File: src/rtl/pc_sequencer.sv
// pc_sequencer
//   Owns the program counter and sequences instruction fetch for the CPU core.
//   The FSM runs IDLE -> FETCH -> EXEC, with a HALT state. It uses a req/ack
//   handshake to instruction memory. The next PC comes from one of three sources:
//   increment, redirect (branch/jump) or, optionally, a return stack.
//
// Configuration macro
//   PC_SEQ_RAS_EN  when defined, adds a RAS_DEPTH-entry circular return
//                  stack that is driven by Call_Valid / Ret_Valid. When it is
//                  undefined, those two ports are ignored and Ras_Err reads 0.
//
// Ports
//   Clk, Clear              clock / asynchronous active-high reset
//   Fetch_Req, Fetch_Addr   fetch request (high in FETCH) and its address (=PC)
//   Fetch_Ack               memory done, only looked at in FETCH
//   Instr_Valid             high in every EXEC cycle
//   Stall, Halt             EXEC controls: hold the instruction / go to HALT
//   Redirect_Valid/_Target  branch/jump target; also the call target
//   Resume                  leave HALT
//   Call_Valid, Ret_Valid   push PC+1 and jump / pop into PC (RAS build only)
//   PC, Next_PC             current PC and PC+1 (mod 2^PC_W)
//   Halted                  high in HALT
//   Ras_Err                 sticky return-stack underflow/overflow
module pc_sequencer #(
  parameter int              PC_W      = 8,
  parameter logic [PC_W-1:0] RESET_PC  = '0,
  parameter int              RAS_DEPTH = 4
) (
  input  logic            Clk,
  input  logic            Clear,
  output logic            Fetch_Req,
  output logic [PC_W-1:0] Fetch_Addr,
  input  logic            Fetch_Ack,
  output logic            Instr_Valid,
  input  logic            Stall,
  input  logic            Redirect_Valid,
  input  logic [PC_W-1:0] Redirect_Target,
  input  logic            Halt,
  input  logic            Resume,
  input  logic            Call_Valid,
  input  logic            Ret_Valid,
  output logic [PC_W-1:0] PC,
  output logic [PC_W-1:0] Next_PC,
  output logic            Halted,
  output logic            Ras_Err
);

  typedef enum logic [1:0] {ST_IDLE, ST_FETCH, ST_EXEC, ST_HALT} state_t;

  localparam logic [PC_W-1:0] PC_ONE = PC_W'(1);

  state_t          state_q;
  logic [PC_W-1:0] pc_q;
  logic [PC_W-1:0] pc_plus1;

  // Wraps silently at 2^PC_W.
  assign pc_plus1 = pc_q + PC_ONE;

`ifdef PC_SEQ_RAS_EN
  localparam int PTR_W = $clog2(RAS_DEPTH);
  localparam logic [PTR_W-1:0] PTR_ONE = PTR_W'(1);
  localparam logic [PTR_W:0]   CNT_ONE = (PTR_W + 1)'(1);
  localparam logic [PTR_W:0]   CNT_MAX = (PTR_W + 1)'(RAS_DEPTH);

  logic [PC_W-1:0]  ras_mem [RAS_DEPTH];
  logic [PTR_W-1:0] top_q;      // next slot to write; top_q-1 holds the newest entry
  logic [PTR_W-1:0] top_m1;
  logic [PTR_W:0]   cnt_q;      // live entries, saturates at RAS_DEPTH
  logic             ras_err_q;
  logic             do_push;

  assign top_m1  = top_q - PTR_ONE;
  // Same priority as the FSM: Halt, Stall and Ret all beat a call.
  assign do_push = (state_q == ST_EXEC) && !Halt && !Stall && !Ret_Valid && Call_Valid;

  // When the stack is full, top_q already points at the oldest entry, so a push overwrites it.
  always_ff @(posedge Clk) begin
    if (do_push) ras_mem[top_q] <= pc_plus1;
  end

  assign Ras_Err = ras_err_q;
`else
  logic unused_ras_ports;
  localparam int unused_ras_depth = RAS_DEPTH;
  assign unused_ras_ports = Call_Valid ^ Ret_Valid;
  assign Ras_Err          = 1'b0;
`endif

  always_ff @(posedge Clk or posedge Clear) begin
    if (Clear) begin
      state_q   <= ST_IDLE;
      pc_q      <= RESET_PC;
`ifdef PC_SEQ_RAS_EN
      top_q     <= '0;
      cnt_q     <= '0;
      ras_err_q <= 1'b0;
`endif
    end else begin
      case (state_q)
        ST_IDLE: state_q <= ST_FETCH;
        ST_FETCH: begin
          if (Fetch_Ack) state_q <= ST_EXEC;
        end
        ST_EXEC: begin
          // Each edge performs exactly one action, and the highest priority wins.
          if (Halt) begin
            pc_q    <= pc_plus1;
            state_q <= ST_HALT;
          end else if (Stall) begin
            state_q <= ST_EXEC;
`ifdef PC_SEQ_RAS_EN
          end else if (Ret_Valid) begin
            if (cnt_q == '0) begin
              pc_q      <= pc_plus1;
              ras_err_q <= 1'b1;
            end else begin
              pc_q  <= ras_mem[top_m1];
              top_q <= top_m1;
              cnt_q <= cnt_q - CNT_ONE;
            end
            state_q <= ST_FETCH;
          end else if (Call_Valid) begin
            top_q <= top_q + PTR_ONE;
            if (cnt_q == CNT_MAX) ras_err_q <= 1'b1;
            else                  cnt_q     <= cnt_q + CNT_ONE;
            pc_q    <= Redirect_Target;
            state_q <= ST_FETCH;
`endif
          end else if (Redirect_Valid) begin
            pc_q    <= Redirect_Target;
            state_q <= ST_FETCH;
          end else begin
            pc_q    <= pc_plus1;
            state_q <= ST_FETCH;
          end
        end
        ST_HALT: begin
          if (Resume) state_q <= ST_FETCH;
        end
        default: state_q <= ST_IDLE;
      endcase
    end
  end

  assign Fetch_Req   = (state_q == ST_FETCH);
  assign Instr_Valid = (state_q == ST_EXEC);
  assign Halted      = (state_q == ST_HALT);
  assign Fetch_Addr  = pc_q;
  assign PC          = pc_q;
  assign Next_PC     = pc_plus1;

endmodule
File: config.mk
export PLATFORM = ihp-sg13g2
export DESIGN_NAME = pc_sequencer
export DESIGN_NICKNAME = d
export VERILOG_FILES = /design/src/rtl/pc_sequencer.sv
export SDC_FILE = /design/constraint.sdc
export NUM_CORES = 1
export LEC_CHECK = 0
export BUFFER_PORTS_ARGS = -buffer_cell sg13g2_buf_4
export CAP_MARGIN = 30
export CORE_AREA = 24 24 87 90
export DETAILED_ROUTE_END_ITERATION = 12
export DIE_AREA = 0 0 111 114
export PLACE_DENSITY = 0.64
export SLEW_MARGIN = 20
export SYNTH_ARGS = -nofsm -noshare
export SYNTH_HDL_FRONTEND = slang
export SYNTH_SLANG_ARGS = --single-unit
File: constraint.sdc
create_clock -name Clk -period 1 [get_ports Clk]
set_input_delay 0.1 -clock Clk [delete_from_list [all_inputs] [get_ports Clk]]
set_output_delay 0.1 -clock Clk [all_outputs]
set_load 0.02 [all_outputs]
==> results.sh <==
export IMPL_status="complete, but fails checks"
export IMPL_violations="setup timing"
export IMPL_p_sw_uw=973.2
export IMPL_hp_class="input port to register"
export IMPL_die_w_um=111
export IMPL_fin_crit_sh_pct=110.0
export IMPL_diodes=0
export IMPL_yosysWarnings=1
export IMPL_coreArea_sq_um=3803
export IMPL_fmax_mhz=908.8
export IMPL_pwr_share_clk_pct=6.0
export IMPL_finalNetCount=167
export IMPL_clockBufferDepth=2
export IMPL_fin_ws_ps=-100.3
export IMPL_path_class="register to output pin"
export IMPL_start_kind="register"
export IMPL_cts_buffers=3
export IMPL_seq_area_frac_synth_pct=37.77
export IMPL_p_sw_share_pct=37.18
export IMPL_synth_cell_type_count=23
export IMPL_intPower_uw=1645
export IMPL_vias=791
export IMPL_drv_fanout=0
export IMPL_clock_sinks=10
export IMPL_power_uw=2618
export IMPL_setup_viol=5
export IMPL_grt_pass1_vias=825
export IMPL_slew_viol_final=0
export IMPL_cts_root_buf="buf_2"
export IMPL_worst_pin_slew_ps=178.3
export IMPL_grt_usage_pct=4.141
export IMPL_synth_area_leaders="dfrbpq_1 38%, o21ai_1 10%, xnor2_1 6.7%"
export IMPL_drcViolationCount=0
export IMPL_clk_pin_slew_ps=70
export IMPL_viasPerCell=5.309
export IMPL_grt_pass1_wl_mm=5.702
export IMPL_die_area_sq_um=12650
export IMPL_rsz0062_at_grt="yes"
export IMPL_pwr_share_comb_pct=61.6
export IMPL_grt_max_degree=9
export IMPL_std_cell_rows=16
export IMPL_taps=0
export IMPL_dp_cells=134
export IMPL_areaGrowthSynthToFinish_pct=55.52
export IMPL_synth_seq_cells=10
export IMPL_ir_drop_v=0.01153
export IMPL_gp_congestion=0.5334
export IMPL_drt_wl_total_mm=3.766
export IMPL_arrival_ps=1000
export IMPL_grt_overflow=0
export IMPL_worstSetupEndpointType="output pin"
export IMPL_fin_setup_tns_ps=-301.1
export IMPL_die_h_um=114
export IMPL_hold_viol=0
export IMPL_ctsHtreeMaxLevel=1
export IMPL_dp_hpwl_mm=2.946
export IMPL_required_ps=900
export IMPL_io_pins=45
export IMPL_yosysTopAreaCellShare_pct=37.77
export IMPL_dr_pass1_iters=4
export IMPL_initial_core_util_pct=34.11
export IMPL_leakagePower_uw=0.1267
export IMPL_yosysTopAreaCell="dfrbpq_1"
export IMPL_syn_cell_area_sq_um=1297
export IMPL_dpl_worst_slack_ps=65.90
export IMPL_ys_flop_type="dfrbpq_1"
export IMPL_powerDensity_nw_per_um2=1298
export IMPL_cts_tree="done"
export IMPL_finClkSkew_ps=11.80
export IMPL_final_cells=149
export IMPL_worstPathMaxFanout=3
export IMPL_drv_cap=0
export IMPL_synth_nets=110
export IMPL_port_buffers=41
export IMPL_hold_buffers=0
export IMPL_wire_per_inst_um=25.28
export IMPL_grt_antenna_before_repair=0
export IMPL_clock_latency_ps=160
export IMPL_slew_headroom_pct=92.89
export IMPL_layout_drive_gt1_share_pct=39.60
export IMPL_drtAntennaViolNets=0
export IMPL_drtIter0Drc=48
export IMPL_seqPwrFrac_pct=32.4
export IMPL_avgSynthCellArea_sq_um=13.95
export IMPL_syn_inst=93
export IMPL_period_needed_ps=1100
export IMPL_whs_ps=169.3
[kinds of logic (layout without fill, tap and decap cells)]
family / Yosys count / after routing / share of synthesized area [%]
and+or+nand+nor: 30 / 30 / 21.54
DFF: 10 / 10 / 37.77
xor gates and xnor gates: 7 / 7 / 7.833
other: 1 / 1 / 0.5595
muxes: 1 / 1 / 1.399
AOI/OAI and AO/OA: 24 / 24 / 17.89
buffers and inverters: 20 / 76 / 13.01
[critical path: stages, from the launching register on]
cell and delay (ps):
dfrbpq_1 200, and4_1 200, buf_1 90, nand3_1 120, xnor2_1 110, buf_4 130
[power groups by stage]
| stage | combinational (uW) | clock (uW) | sequential (uW) |
|---|---|---|---|
| 2_1_floorplan | 692 | 0 | 953 |
| 3_3_place_gp | 1490 | 0 | 858 |
| 3_5_place_dp | 1500 | 0 | 863 |
| 4_1_cts | 1580 | 159 | 845 |
| 5_1_grt | 1750 | 182 | 858 |
| 6_report | 1610 | 157 | 847 |
[routing by layer]
layer,share of wire [%],routed length (um),vias to the layer above,GRT usage (%)
Metal3,42,1584,9,6.024
Metal5,0,0,-,0
Metal1,-,-,426,-
Metal4,0.90,34,0,0
Metal2,57,2147,356,11.26
[metrics by stage]
step,cell area (sq um),utilization [%]
3_5_place_dp,1869,49.14
4_1_cts,1989,52.29
6_report,2018,53.05
3_3_place_gp,1869,49.14
2_1_floorplan,1306,-
5_1_grt,2018,53.05
[final timing paths]
check	start	to	slack, ps	cells past startpoint
worst min-delay path	Stall	state_q[1]	170	3
worst max register to register	Fetch_Addr[3]	Fetch_Addr[6]	-50	6
worst min register to register	state_q[0]	state_q[0]	350	1
worst max-delay path	Fetch_Addr[3]	Next_PC[6]	-100	5
min in group asynchronous	Clear	Fetch_Addr[4]	250	2
max in group asynchronous	Clear	state_q[0]	570	3
[placed cells by master, fill, tap and decap left out, types with 4 or more instances in the layout]
master,n
o21ai_1,15
buf_1,18
inv_1,6
buf_2,10
nor2_1,4
nor2b_1,6
buf_4,41
nand3_1,5
dfrbpq_1,7
a22oi_1,4
xnor2_1,6
[cells in the mapped netlist (all sizes together) (2+ instances only)]
master and number:
and4 2, nand2 4, a21o 2, o21ai 15
and2 2, nor2 4, inv 6, nand3 5
nor2b 7, nand2b 3, a22oi 4, buf 14
dfrbpq 10, xnor2 6, a21oi 3
[cell type report]
class	count	area, sq um
tie cells	1	7.258
clock buffers	4	34.47
multi-input cells	62	642.3
flip-flops and latches	10	495.3
repair buffers	66	805.6
fillers	225	1785
inverters	6	32.66
[sequential cells by signal (all words and copies together) (netlist names)]
register,count
Fetch_Addr,8
state_q,2
[timing repair]
item,CTS,global route
pin swaps,3,3
endpoints found under the setup margin,5,10
setup buffers,8,6
resized for setup,5,6
(Power assumes the default switching activity.)
